==> config.mk <==
export PLATFORM = ihp-sg13g2
export DESIGN_NAME = wbuf_drain_serializer
export DESIGN_NICKNAME = d
export VERILOG_FILES = /design/src/rtl/wbuf_drain_serializer.sv
export SDC_FILE = /design/constraint.sdc
export NUM_CORES = 1
export LEC_CHECK = 0
export ABC_AREA = 1
export BUFFER_PORTS_ARGS = -buffer_cell sg13g2_buf_2
export CORE_MARGIN = 20
export CORE_UTILIZATION = 60
export CTS_BUF_LIST = sg13g2_buf_16
export DETAILED_ROUTE_END_ITERATION = 10
export GPL_TIMING_DRIVEN = 0
export MAX_ROUTING_LAYER = Metal4
export PLACE_DENSITY_LB_ADDON = 0.08
export SLEW_MARGIN = 0
export SYNTH_ARGS = -nofsm -noshare
export SYNTH_HDL_FRONTEND = slang
export SYNTH_SLANG_ARGS = --single-unit
==> constraint.sdc <==
create_clock -name clk -period 1.65 [get_ports clk]
set_input_delay 0.0825 -clock clk [delete_from_list [all_inputs] [get_ports clk]]
set_output_delay 0.0825 -clock clk [all_outputs]
set_load 0.02 [all_outputs]
==> src/rtl/wbuf_drain_serializer.sv <==
// Write-buffer drain stage: reads the selected cache-line entry, serializes it
// into BURST_LEN beats on a valid/ready DQ port, then pulses a release for it.
module wbuf_drain_serializer #(
    parameter int NUM_ENTRIES = 8,
    parameter int IDX_W       = 8,
    parameter int DQ_WIDTH    = 64,
    parameter int BURST_LEN   = 8,
    parameter int DATA_WIDTH  = 512
) (
    input  logic                  clk,
    input  logic                  rst,
    input  logic                  sel_valid,
    input  logic [IDX_W-1:0]      sel_index,
    output logic [IDX_W-1:0]      rd_index,
    input  logic [DATA_WIDTH-1:0] rd_data,
    output logic                  dq_valid,
    input  logic                  dq_ready,
    output logic [DQ_WIDTH-1:0]   dq_data,
    output logic                  dq_last,
    output logic                  release_valid,
    output logic [IDX_W-1:0]      release_index,
    output logic                  busy
);

    localparam int BEAT_W = (BURST_LEN > 1) ? $clog2(BURST_LEN) : 1;
    localparam logic [BEAT_W-1:0] LAST_BEAT = BEAT_W'(BURST_LEN - 1);
    localparam logic [IDX_W:0]    ENTRY_LIMIT = (IDX_W + 1)'(NUM_ENTRIES);

    if (DATA_WIDTH != BURST_LEN * DQ_WIDTH) begin : g_bad_width
        $error("wbuf_drain_serializer: DATA_WIDTH must equal BURST_LEN*DQ_WIDTH");
    end

    typedef enum logic [1:0] {
        ST_IDLE    = 2'd0,
        ST_LOAD    = 2'd1,
        ST_BURST   = 2'd2,
        ST_RELEASE = 2'd3
    } state_t;

    state_t                state_q, state_d;
    logic [IDX_W-1:0]      cur_idx_q, cur_idx_d;
    logic [BEAT_W-1:0]     beat_q, beat_d;
    logic [DATA_WIDTH-1:0] shift_q, shift_d;
    logic [IDX_W-1:0]      rd_index_q, rd_index_d;
    logic                  dq_valid_q, dq_valid_d;
    logic                  dq_last_q, dq_last_d;
    logic                  release_valid_q, release_valid_d;
    logic [IDX_W-1:0]      release_index_q, release_index_d;
    logic                  busy_q, busy_d;
    logic                  beat_accept;

    // Handshake: a beat transfers on a rising edge where dq_valid && dq_ready.
    // Once dq_valid is raised, dq_data/dq_last hold until that transfer.
    assign beat_accept = dq_valid_q && dq_ready;

    always_comb begin
        state_d         = state_q;
        cur_idx_d       = cur_idx_q;
        beat_d          = beat_q;
        shift_d         = shift_q;
        rd_index_d      = rd_index_q;
        dq_valid_d      = dq_valid_q;
        dq_last_d       = dq_last_q;
        release_valid_d = 1'b0;
        release_index_d = release_index_q;
        busy_d          = busy_q;

        case (state_q)
            ST_IDLE: begin
                rd_index_d = '0;
                if (sel_valid && ({1'b0, sel_index} < ENTRY_LIMIT)) begin
                    cur_idx_d  = sel_index;
                    rd_index_d = sel_index;
                    busy_d     = 1'b1;
                    state_d    = ST_LOAD;
                end
            end
            ST_LOAD: begin
                // rd_index has been presenting cur_idx for this whole cycle.
                shift_d    = rd_data;
                beat_d     = '0;
                dq_valid_d = 1'b1;
                dq_last_d  = (LAST_BEAT == '0);
                state_d    = ST_BURST;
            end
            ST_BURST: begin
                if (beat_accept) begin
                    if (beat_q == LAST_BEAT) begin
                        dq_valid_d      = 1'b0;
                        dq_last_d       = 1'b0;
                        shift_d         = '0;
                        release_valid_d = 1'b1;
                        release_index_d = cur_idx_q;
                        state_d         = ST_RELEASE;
                    end else begin
                        beat_d    = beat_q + BEAT_W'(1);
                        shift_d   = shift_q >> DQ_WIDTH;
                        dq_last_d = ((beat_q + BEAT_W'(1)) == LAST_BEAT);
                    end
                end
            end
            ST_RELEASE: begin
                // The buffer frees the entry on this edge, so IDLE sees the new vector.
                release_index_d = '0;
                rd_index_d      = '0;
                busy_d          = 1'b0;
                state_d         = ST_IDLE;
            end
            default: begin
                state_d = ST_IDLE;
            end
        endcase
    end

    always_ff @(posedge clk) begin
        if (rst) begin
            state_q         <= ST_IDLE;
            cur_idx_q       <= '0;
            beat_q          <= '0;
            shift_q         <= '0;
            rd_index_q      <= '0;
            dq_valid_q      <= 1'b0;
            dq_last_q       <= 1'b0;
            release_valid_q <= 1'b0;
            release_index_q <= '0;
            busy_q          <= 1'b0;
        end else begin
            state_q         <= state_d;
            cur_idx_q       <= cur_idx_d;
            beat_q          <= beat_d;
            shift_q         <= shift_d;
            rd_index_q      <= rd_index_d;
            dq_valid_q      <= dq_valid_d;
            dq_last_q       <= dq_last_d;
            release_valid_q <= release_valid_d;
            release_index_q <= release_index_d;
            busy_q          <= busy_d;
        end
    end

    assign rd_index      = rd_index_q;
    assign dq_valid      = dq_valid_q;
    assign dq_data       = shift_q[DQ_WIDTH-1:0];
    assign dq_last       = dq_last_q;
    assign release_valid = release_valid_q;
    assign release_index = release_index_q;
    assign busy          = busy_q;

endmodule
==> results of run 1 <==
## layout make-up
cell class	instances	area, um^2	share of cell area, %
timing repair buffer	1174	12700	16.4
clock buffer	97	4400	5.68
sequential	540	26500	34.1
multi-input combinational	2462	24400	31.5
buffer	353	5390	6.96
inverter	16	107	0.138
clock inverter	1	10.9	0.0141
tie	545	3960	5.11
## flip-flops by register name (all words and copies together) (netlist names)
| name | cells |
|---|---|
| release_index | 8 |
| busy | 1 |
| dq_valid | 1 |
| state_q | 2 |
| rd_index | 3 |
| beat_q | 3 |
| release_valid | 1 |
| dq_last | 1 |
| shift_q | 512 |
| cur_idx_q | 8 |
## cell families after synthesis
logic type	synth area share, %
DFF	46.9
other	0.0257
buffers and inverters	9.76
AOI/OAI and AO/OA	8.71
and+or+nand+nor	34.6
## per-stage QoR
| stage | utilization (%) | hold WS (ps) | setup WS, ps |
|---|---|---|---|
| 6_report | 83.7 | 39.9 | 25.1 |
| 3_3_place_gp | 71.0 | 265 | 365 |
| 2_1_floorplan | - | 211 | 632 |
| 5_1_grt | 83.7 | 0.0943 | -51.3 |
| 4_1_cts | 83.0 | 0.0347 | 0.532 |
| 3_5_place_dp | 73.2 | 265 | -1090 |
## worst max-delay path: stages, from the launching register on
cell      delay (ps)
dfrbpq_1         180
buf_8             80
inv_4             30
nand2_2           50
inv_2             60
nor2_2           140
buf_8            110
buf_8            120
buf_16           100
buf_8            120
buf_8             90
buf_2            120
a22oi_1          150
nor2_1           110
## power groups by stage
stage | registers [mW] | logic [mW] | clock network (mW)
after global placement | 20.5 | 6.08 | 0
after floorplan | 20.4 | 4.67 | 0
after global routing | 20.6 | 7.94 | 13.2
after CTS | 20.4 | 7.10 | 12.6
after detailed placement | 20.6 | 6.62 | 0
final | 20.5 | 7.45 | 12.7
## cells in the mapped netlist
| cell | n |
|---|---|
| nor2b_1 | 903 |
| dfrbpq_1 | 540 |
| nor2_1 | 518 |
| o21ai_1 | 458 |
| nor3_2 | 405 |
| buf_1 | 96 |
| buf_8 | 92 |
| buf_2 | 89 |
| a22oi_1 | 64 |
| buf_4 | 56 |
| nor3_1 | 53 |
| nand2_1 | 36 |
| buf_16 | 20 |
| inv_1 | 11 |
| nand4_1 | 9 |
| a21oi_1 | 7 |
| inv_4 | 3 |
| nand3_1 | 3 |
| nor2_2 | 3 |
| inv_2 | 2 |
| nand2_2 | 2 |
| nand2b_1 | 1 |
| tiehi | 1 |
| tielo | 1 |
## metal layers
metal	GRT usage (%)	vias to the layer above	routed length, um
Metal4	1.61	0	11600
Metal3	22.9	1298	61500
Metal2	42.4	13852	83800
Metal1	-	14595	-
Metal5	-	-	0
## worst min-delay path by stage
stage,from,end,slack (ps),depth (start not counted)
2_1_floorplan,rd_data[448],shift_q[448],210,2
3_3_place_gp,cur_idx_q[7],cur_idx_q[7],270,2
3_5_place_dp,rst,state_q[1],270,2
4_1_cts,rd_data[249],shift_q[249],0.03,4
5_1_grt,rd_data[182],shift_q[182],0.09,4
6_report,rd_data[198],shift_q[198],40,4
## timing repair
action / CTS / global route
hold buffers: 272 / 26
gates resized for setup: 79 / 61
hold endpoints to repair: 273 / 26
pin swaps: 1 / 4
setup buffers: 1 / 2
endpoints found under the setup margin: 510 / 388
==> metrics.md, run 1 <==
| Metric | Value |
|---|---|
| GRT Total Usage | `22.3%` |
| Via count of the first global-routing pass | `29.2k` |
| Launching element of the worst setup path | `state_q[1]` |
| Slew Limit Headroom | `between 80% and 90%` |
| Data arrival time of the worst path | `1820 ps` |
| Core box area | `92600 um^2` |
| Depth of the most critical reg-to-reg path | `13` |
| Tot Pwr | `~40 mW` |
| Biggest area consumer among synthesized cells | `dfrbpq_1` |
| Shortest period the worst path allows | `around 1600 ps` |
| Proportion of netlist area held by the largest area contributor | `between 40% and 50%` |
| Placed Cells | `4789` |
| CTS sink cnt | `540` |
| R2r startpoint | `state_q[1]` |
| Class of the tightest hold or removal check | `in -> reg` |
| Leakage Power | `1640 nW` |
| Placer congestion estimate | `0.747` |
| TritonCTS clock tree | `built` |
| Largest net degree at the start of global routing | `17` |
| Fillers | `between 3k and 4k` |
| Layout-stage area growth over the synthesis result | `37.4%` |
| Number of synthesized register bits | `540` |
| Type of element capturing the critical path | `flop` |
| Routed wire length | `157000 um` |
| Leading cell types by total area after synthesis | `dfrbpq_1 (47%), nor2b_1 (15%), nor3_2 (12%)` |
| Status | `finished with violations` |
| Switching power as a share of total power | `20.6%` |
| Number of top-level pins | `608` |
| Critical R2R Capture | `shift_q[470]` |
| Clock Root Buffer | `buf_16` |
| Total number of nets in the final design | `between 5k and 6k` |
| Mean instance size in the synthesized netlist | `16.7 um^2` |
| Seq/Total Area, Yosys | `46.9%` |
| Total grt overflow | `0` |
| Most common cell after layout, fill and taps aside | `nor2b_1` |
| Worst voltage drop across the vdd grid | `8300 uV` |
| Worst slew pin tran | `between 300 and 400 ps` |
| Largest buffer count on any clock path | `3` |
| Vias per inst | `5.73` |
| Cell area after technology mapping | `56400 um^2` |
| Failing checks | `fanout limit` |
| Internal power | `32.3 mW` |
| Count of unique library cells instantiated by Yosys | `24` |
| Setup violations, final | `0` |
| Clock latency at the later pin of the worst-skew pair | `350 ps` |
| Nature of the critical path startpoint | `flop` |
| Termination of the worst setup path | `shift_q[470]` |
| Number of max-fanout violations in the final report | `1` |
| Number of port buffers | `601` |
| Max Fclk | `between 600 and 700 MHz` |
| Final standard cell area without fillers | `77500 um^2` |
| Switching power | `8.38 mW` |
| Post-Place Cell Area | `67700 um^2` |
| Initial Utilization | `60.9%` |
| Reg2Reg Setup Slack | `30 ps` |
| Residual DRC count | `0` |
| Share of cells above drive strength 1 | `28.4%` |
| Tap cell count | `0` |
| Number of antenna violations at the first check in global routing | `0` |
| Row count | `80` |
| Instance count of the mapped netlist | `3373` |
| Total of max-cap violations | `0` |
| Share of power burned in registers | `about half` |
| Final clock period utilization by the worst path | `98.5%` |
| Die outline width | `347 um` |
| Yosys warning count | `1` |
| Combinational Power Share | `18.3%` |
| Total negative slack for setup checks | `0 ps` |
| Final Slew Violations | `0` |
| Pre-Repair DR Iteration Count | `5` |
| Cell Pwr Density | `525 nW/um^2` |
| Final non-filler cell total | `5188` |
| Setup CP Type | `reg -> reg` |
| Number of antenna cells inserted | `0` |
| Vias after detailed routing | `29.7k` |
| HPWL Detailed | `115000 um` |
| Unrepaired setup endpoints after global routing | `true` |
| Routed Antenna Nets | `0` |
| Clk network pwr share | `31.3%` |
| Count of final hold-check violations | `0` |
| Die area | `120000 um^2` |
| Crit path max fanout | `8` |
| Die H | `347 um` |
| Top library cells by usage in the layout, fill and taps aside | `nor2b_1 (898), buf_2 (757), dfrbpq_1 (540), tiehi (540), nor2_1 (516)` |
| Clock-pin slew on the worst setup and hold paths | `20 ps` |
| Global-route wire length before repair | `222000 um` |
| Routed len/inst | `30.2 um` |
| Total CTS buffers | `85` |
| Worst clock skew | `13.9 ps` |
| DRT iter0 DRCs | `2224` |
| Required time of the critical path | `roughly 1800 ps` |
| H-tree depth reported by CTS | `4` |
Power figures use the tool's default switching activity.
==> run 2: changes to the inputs <==
- SETUP_SLACK_MARGIN: default -> 0.3
==> run 2 against run 1 <==
Net effect:
- the flow still finishes with violations (fanout limit)
- total power is 10% higher
- sequential share of layout area is 3.9 points lower
- hold slack better by 8.1 ps
- critical endpoint is now shift_q[454]
- critical path depth is 1 higher
- wire length is 35% higher
- via count is 22% higher
- global-route usage is 0.89 points higher
- count of clock-buffer cells in the layout stayed put
- cell count is 1.9% higher
- core utilization is 11 points higher
==> metrics.md, run 2 (synthesis gave the netlist of run 1 again) <==
| Metric | Value |
|---|---|
| Clock Root Buffer | `buf_16` |
| Die area | `120000 um^2 (unchanged)` |
| HPWL Detailed | `115000 um (unchanged)` |
| Via count of the first global-routing pass | `29.9k (+2.6%)` |
| Number of max-fanout violations in the final report | `1 (unchanged)` |
| Final standard cell area without fillers | `87400 um^2 (+13%)` |
| Tap cell count | `0 (unchanged)` |
| Vias per inst | `6.85 (+20%)` |
| Setup CP Type | `reg -> reg` |
| Worst clock skew | `14.1 ps (+0.151 ps)` |
| Placer congestion estimate | `0.747 (unchanged)` |
| Worst slew pin tran | `444 ps (+84.4 ps)` |
| Count of final hold-check violations | `0 (unchanged)` |
| Layout-stage area growth over the synthesis result | `55.0%` |
| Failing checks | `fanout limit` |
| Share of cells above drive strength 1 | `34.9% (+6.5 points)` |
| Leakage Power | `1500 nW (-8.9%)` |
| Worst voltage drop across the vdd grid | `18300 uV (+120%)` |
| Final clock period utilization by the worst path | `93.9% (-4.6 points)` |
| Most common cell after layout, fill and taps aside | `nor2b_1` |
| Required time of the critical path | `1840 ps (about the same)` |
| Shortest period the worst path allows | `1550 ps (-76.1 ps)` |
| Number of top-level pins | `608 (unchanged)` |
| Number of antenna cells inserted | `0 (unchanged)` |
| Core box area | `92600 um^2 (unchanged)` |
| Class of the tightest hold or removal check | `in -> reg` |
| Cell Pwr Density | `513 nW/um^2 (-2.2%)` |
| Largest buffer count on any clock path | `3 (unchanged)` |
| Slew Limit Headroom | `82.3% (-3.4 points)` |
| Final Slew Violations | `0 (unchanged)` |
| Vias after detailed routing | `36.2k (+22%)` |
| Top library cells by usage in the layout, fill and taps aside | `nor2b_1 (740), buf_2 (693), tiehi (540), dfrbpq_1 (537), nor2_1 (490)` |
| Routed len/inst | `40.0 um (+32%)` |
| Final non-filler cell total | `5287 (+1.9%)` |
| GRT Total Usage | `23.2% (+0.89 points)` |
| Largest register by flop count | `shift_q` |
| Clock latency at the later pin of the worst-skew pair | `340 ps (about the same)` |
| Clock-pin slew on the worst setup and hold paths | `30 ps (about the same)` |
| Critical-path cell with the highest stage delay | `dfrbpq_1` |
| Crit path max fanout | `8 (unchanged)` |
| Most used cell, CP | `buf_16` |
| Number of flip-flops under the largest register name | `512 (unchanged)` |
| Data arrival time of the worst path | `1740 ps (-80 ps)` |
| Pre-CTS setup slack | `-1090 ps (unchanged)` |
| H-tree depth reported by CTS | `4 (unchanged)` |
| Total CTS buffers | `85 (unchanged)` |
| Routed wire length | `211000 um (+35%)` |
| Total grt overflow | `0 (unchanged)` |
| Total number of nets in the final design | `5800 (+1.7%)` |
| Status | `finished with violations` |
| DRT iter0 DRCs | `4433 (+99%)` |
| Number of antenna violations at the first check in global routing | `0 (unchanged)` |
| Row count | `80 (unchanged)` |
| Crit path buf inv count | `10 (+1)` |
| Share of the core filled with cells | `94.4% (+11 points)` |
| Sequence of cells on the critical path | `buf_8, inv_8, nand2_2, inv_4, nor2_2, buf_8, buf_16, buf_16, buf_16, buf_16, buf_16, buf_16, a22oi_1, nor2_1` |
| Initial Utilization | `60.9% (unchanged)` |
| Worst setup margin | `101 ps (+76.1 ps)` |
| Largest net degree at the start of global routing | `17 (unchanged)` |
| Residual DRC count | `0 (unchanged)` |
| Global-route wire length before repair | `232000 um (+4.2%)` |
| Number of port buffers | `601 (unchanged)` |
| Routed Antenna Nets | `0 (unchanged)` |
| Pre-Repair DR Iteration Count | `5 (unchanged)` |
| Placed Cells | `4789 (unchanged)` |
| CTS sink cnt | `540 (unchanged)` |
| Post-Place Cell Area | `67700 um^2 (unchanged)` |
| Type of element capturing the critical path | `flop` |
| Nature of the critical path startpoint | `flop` |
| Die outline width | `347 um (unchanged)` |
| Total of max-cap violations | `0 (unchanged)` |
| Cell family contributing the most delay on the critical path | `buffers and inverters` |
| Max Fclk | `646 MHz (+4.9%)` |
| TritonCTS clock tree | `built` |
| Setup violations, final | `0 (unchanged)` |
| Slowest cell delay on critical path | `180 ps (about the same)` |
| Total negative slack for setup checks | `0 ps (unchanged)` |
| Die H | `347 um (unchanged)` |
| Unrepaired setup endpoints after global routing | `true` |
-- run 2: cell types whose count changed in the layout (fill, tap and decap cells not counted), sizes merged --
cell         change
buf            +106
dlygate4sd3      -7
-- run 2: path summary, 6_finish.rpt --
| check | start | endpoint | slack (ps) | cells after the start |
|---|---|---|---|---|
| worst max-delay path | state_q[1] | shift_q[454] | 100 | 14 |
| worst min-delay path | rd_data[416] | shift_q[416] | 50 | 4 |
| worst max register to register | state_q[1] | shift_q[454] | 100 | 14 |
| worst min register to register | cur_idx_q[5] | cur_idx_q[5] | 310 | 2 |
-- run 2: worst reg2reg max path: stages, from the launching register on --
cell      delay, ps
dfrbpq_1        180
buf_8            90
inv_8            30
nand2_2          50
inv_4            50
nor2_2          150
buf_8           130
buf_16           90
buf_16           80
buf_16           90
buf_16           80
buf_16           60
buf_16           70
a22oi_1          90
nor2_1          150
-- run 2: area by class of cell --
cell class | count | area, um^2
Buffer | 353 | 8110
Sequential cell | 540 | 26500
Inverter | 16 | 125
Timing Repair Buffer | 1273 | 19100
Tie cell | 545 | 3960
Clock inverter | 1 | 10.9
Fill cell | 1622 | 5220
Multi-Input combinational cell | 2462 | 25200
Clock buffer | 97 | 4400
-- run 2: stage by stage --
stage	hold WS (ps)	power (mW)
4_1_cts	0.148	40.9
6_report	48.0	44.8
3_3_place_gp	265	26.6
3_5_place_dp	265	27.2
5_1_grt	-32.2	45.6
2_1_floorplan	211	25.1
-- run 2: routing by layer --
metal	track usage, %	vias to the layer above	wire (um)
Metal5	-	-	0
Metal4	1.92	0	31700
Metal3	23.3	3686	75600
Metal2	44.4	17732	104000
Metal1	-	14815	-
-- run 2: power breakdown --
group | switching, mW | total (mW) | internal [mW]
combinational | 4.83 | 11.2 | 6.36
clock | 4.50 | 13.0 | 8.54
sequential | 0.695 | 20.6 | 19.9
-- run 2: what timing repair did --
item / 4_1_cts / 5_1_grt
hold buffers: 279 / 12
endpoints found under the setup margin: 519 / 497
endpoints found under the hold margin: 280 / 12
setup buffers: 21 / 88
resized for setup: 459 / 663
pin swaps: 80 / 496
==> run 3: changes to the inputs <==
- ABC_AREA: 1 -> 0
==> run 3 against run 2 <==
Net effect:
- the flow finishes with violations (fanout limit, setup timing)
- worst setup slack got worse by 200 ps
- area after synthesis down 5.2%
- synthesized cell count is 27% lower
- clock power is essentially flat
- die area down 4.6%
- wire length up 5.0%
==> metrics.md, run 3 <==
| Metric | Value |
|---|---|
| Die H | `338 um (-2.3%)` |
| Placed Cells | `3883 (-19%)` |
| Max Fclk | `572 MHz (-11%)` |
| Total of max-cap violations | `0 (unchanged)` |
| Number of port buffers | `601 (unchanged)` |
| Shortest period the worst path allows | `1750 ps (+200 ps)` |
| Instance count of the mapped netlist | `2466 (-27%)` |
| Largest buffer count on any clock path | `3 (unchanged)` |
| Clock-pin slew on the worst setup and hold paths | `30 ps (about the same)` |
| Nature of the critical path startpoint | `flop` |
| Setup violations, final | `20 (+20)` |
| Total grt overflow | `0 (unchanged)` |
| Number of antenna violations at the first check in global routing | `1 (+1)` |
| Post-Place Cell Area | `64800 um^2 (-4.3%)` |
| Mean instance size in the synthesized netlist | `21.7 um^2 (+30%)` |
| Final standard cell area without fillers | `83700 um^2 (-4.2%)` |
| Global-route wire length before repair | `262000 um (+13%)` |
| Residual DRC count | `0 (unchanged)` |
| Failing checks | `fanout limit, setup timing` |
| Core box area | `87900 um^2 (-5.1%)` |
| Clock latency at the later pin of the worst-skew pair | `360 ps (+20 ps)` |
| Final clock period utilization by the worst path | `106% (+12 points)` |
| Worst clock skew | `31.2 ps (+17.2 ps)` |
| H-tree depth reported by CTS | `4 (unchanged)` |
| Row count | `78 (-2.5%)` |
| Crit path max fanout | `8 (unchanged)` |
| Most repeated cell in the gate-level netlist after synthesis | `dfrbpq_1` |
| Top library cells by usage in the layout, fill and taps aside | `buf_2 (665), tiehi (540), dfrbpq_1 (538), a221oi_1 (449), nor3_2 (438)` |
| Unrepaired setup endpoints after global routing | `true` |
| Number of max-fanout violations in the final report | `2 (+1)` |
| Count of unique library cells instantiated by Yosys | `30 (+25%)` |
| Final non-filler cell total | `4500 (-15%)` |
| TritonCTS clock tree | `built` |
| Vias per inst | `7.65 (+12%)` |
| Most used standard cells in the synthesized netlist | `dfrbpq_1 (540), a221oi_1 (449), nor3_2 (420)` |
| Most common cell after layout, fill and taps aside | `buf_2` |
| Slew Limit Headroom | `83.6% (+1.3 points)` |
| Largest register by flop count | `shift_q` |
| Type of element capturing the critical path | `flop` |
| Status | `finished with violations` |
| Total number of nets in the final design | `5012 (-14%)` |
| Final Slew Violations | `0 (unchanged)` |
| Yosys warning count | `1 (unchanged)` |
| GRT Total Usage | `28.1% (+4.9 points)` |
| DRT iter0 DRCs | `5143 (+16%)` |
| Number of synthesized register bits | `540 (unchanged)` |
| Worst voltage drop across the vdd grid | `9600 uV (-47%)` |
| CTS sink cnt | `540 (unchanged)` |
| Class of the tightest hold or removal check | `in -> reg` |
| Worst setup margin | `-99.2 ps (-200 ps)` |
| Cell Pwr Density | `398 nW/um^2 (-23%)` |
| Total negative slack for setup checks | `-601 ps (-601 ps)` |
| Total CTS buffers | `85 (unchanged)` |
| Biggest area consumer among synthesized cells | `dfrbpq_1` |
| Tap cell count | `0 (unchanged)` |
| HPWL Detailed | `120000 um (+4.7%)` |
| Proportion of netlist area held by the largest area contributor | `49.5% (+2.6 points)` |
| Primary flip-flop cell chosen by synthesis mapping | `dfrbpq_1` |
| Setup CP Type | `reg -> reg` |
| Data arrival time of the worst path | `1950 ps (+210 ps)` |
| Routed wire length | `222000 um (+5.0%)` |
| Via count of the first global-routing pass | `29.6k (-1.1%)` |
| Placer congestion estimate | `0.777 (+4.0%)` |
| Cell area after technology mapping | `53500 um^2 (-5.2%)` |
| Initial Utilization | `60.8% (-0.064 points)` |
| Seq/Total Area, Yosys | `49.5% (+2.6 points)` |
| Leakage Power | `1450 nW (-3.2%)` |
| Layout-stage area growth over the synthesis result | `56.7%` |
| Largest net degree at the start of global routing | `17 (unchanged)` |
| Share of cells above drive strength 1 | `45.7% (+11 points)` |
| Routed len/inst | `49.3 um (+23%)` |
| Worst slew pin tran | `410 ps (-33.5 ps)` |
| Number of top-level pins | `608 (unchanged)` |
| Count of final hold-check violations | `0 (unchanged)` |
| Leading cell types by total area after synthesis | `dfrbpq_1 (49%), nor3_2 (13%), a221oi_1 (12%)` |
| Die area | `115000 um^2 (-4.6%)` |
| Routed Antenna Nets | `0 (unchanged)` |
| Clock Root Buffer | `buf_16` |
| Vias after detailed routing | `34.4k (-5.0%)` |
| Required time of the critical path | `1850 ps (about the same)` |
| Die outline width | `338 um (-2.3%)` |
| Number of flip-flops under the largest register name | `512 (unchanged)` |
| Pre-CTS setup slack | `-1010 ps (+85.1 ps)` |
| Pre-Repair DR Iteration Count | `8 (+3)` |
run 3: changes by cell type in the layout (fill, tap and decap cells not counted), moves of 107 or more:
cell / previous run / this run
nor2_1: 490 / 105
nor2b_1: 740 / 3
o21ai_1: 458 / 13
dlygate4sd3_1: 291 / 398
nor2b_2: 163 / 2
nor2_2: 31 / 413
a221oi_1: 0 / 449
run 3: critical path, cell delays in order, from the launching register on:
cell and delay [ps]:
dfrbpq_2 200, buf_16 80, buf_16 70, nand2b_1 130
buf_8 120, buf_16 80, buf_16 90, buf_16 80
buf_16 80, buf_4 80, buf_8 70, buf_8 80
a221oi_1 340, nor3_2 90
run 3: power by group:
part	internal, mW	total (mW)	switching, mW
combinational	1.10	2.19	1.09
sequential	17.8	17.9	0.0507
clock	8.54	13.2	4.66
total	27.5	33.3	5.80
run 3: cells by family after synthesis:
family	after synthesis	share of synthesized area [%]
compound gates	543	14.0
buf+inv	366	12.5
flops	540	49.5
other cells	2	0.0272
simple gates	1015	23.9
run 3: routing by layer:
layer	wire length [um]	track usage [%]	vias to the layer above	part of all wire (%)
Metal1	-	-	13229	-
Metal2	104000	54.2	16935	47
Metal3	77600	25.8	4261	35
Metal4	40500	4.78	0	18
Metal5	0	-	-	0
run 3: area by class of cell:
class / instances / area [um^2]
fill: 1318 / 4150
clock buffer: 97 / 4400
clock inverter: 1 / 10.9
tie: 545 / 3960
sequential: 540 / 26500
inverter: 11 / 59.9
buffer: 355 / 7630
antenna: 1 / 5.44
multi-input combinational: 1558 / 20400
timing repair buffer: 1392 / 20800
run 3: worst paths after layout:
kind                 from      endpoint  slack [ps]  cells past startpoint
max reg2reg    state_q[0]  shift_q[312]        -100                     13
min reg2reg  cur_idx_q[5]  cur_idx_q[5]         280                      1
min          rd_data[242]  shift_q[242]          20                      3
max            state_q[0]  shift_q[312]        -100                     13
run 3: what timing repair did:
item | CTS | global route
setup buffers | 61 | 59
resized for setup | 476 | 290
gates cloned | 0 | 0
hold buffers | 389 | 9
endpoints found under the setup margin | 536 | 531
pin swaps | 167 | 154
hold endpoints to repair | 392 | 9
run 3: stage by stage:
step           util, %  total power [mW]  hold WS (ps)
6_report          95.3              33.3          16.4
4_1_cts           91.0              32.4        0.0721
2_1_floorplan        -              18.5           192
3_5_place_dp      73.8              19.2           267
5_1_grt           95.3              33.6         -68.8
3_3_place_gp      71.5              19.1           264
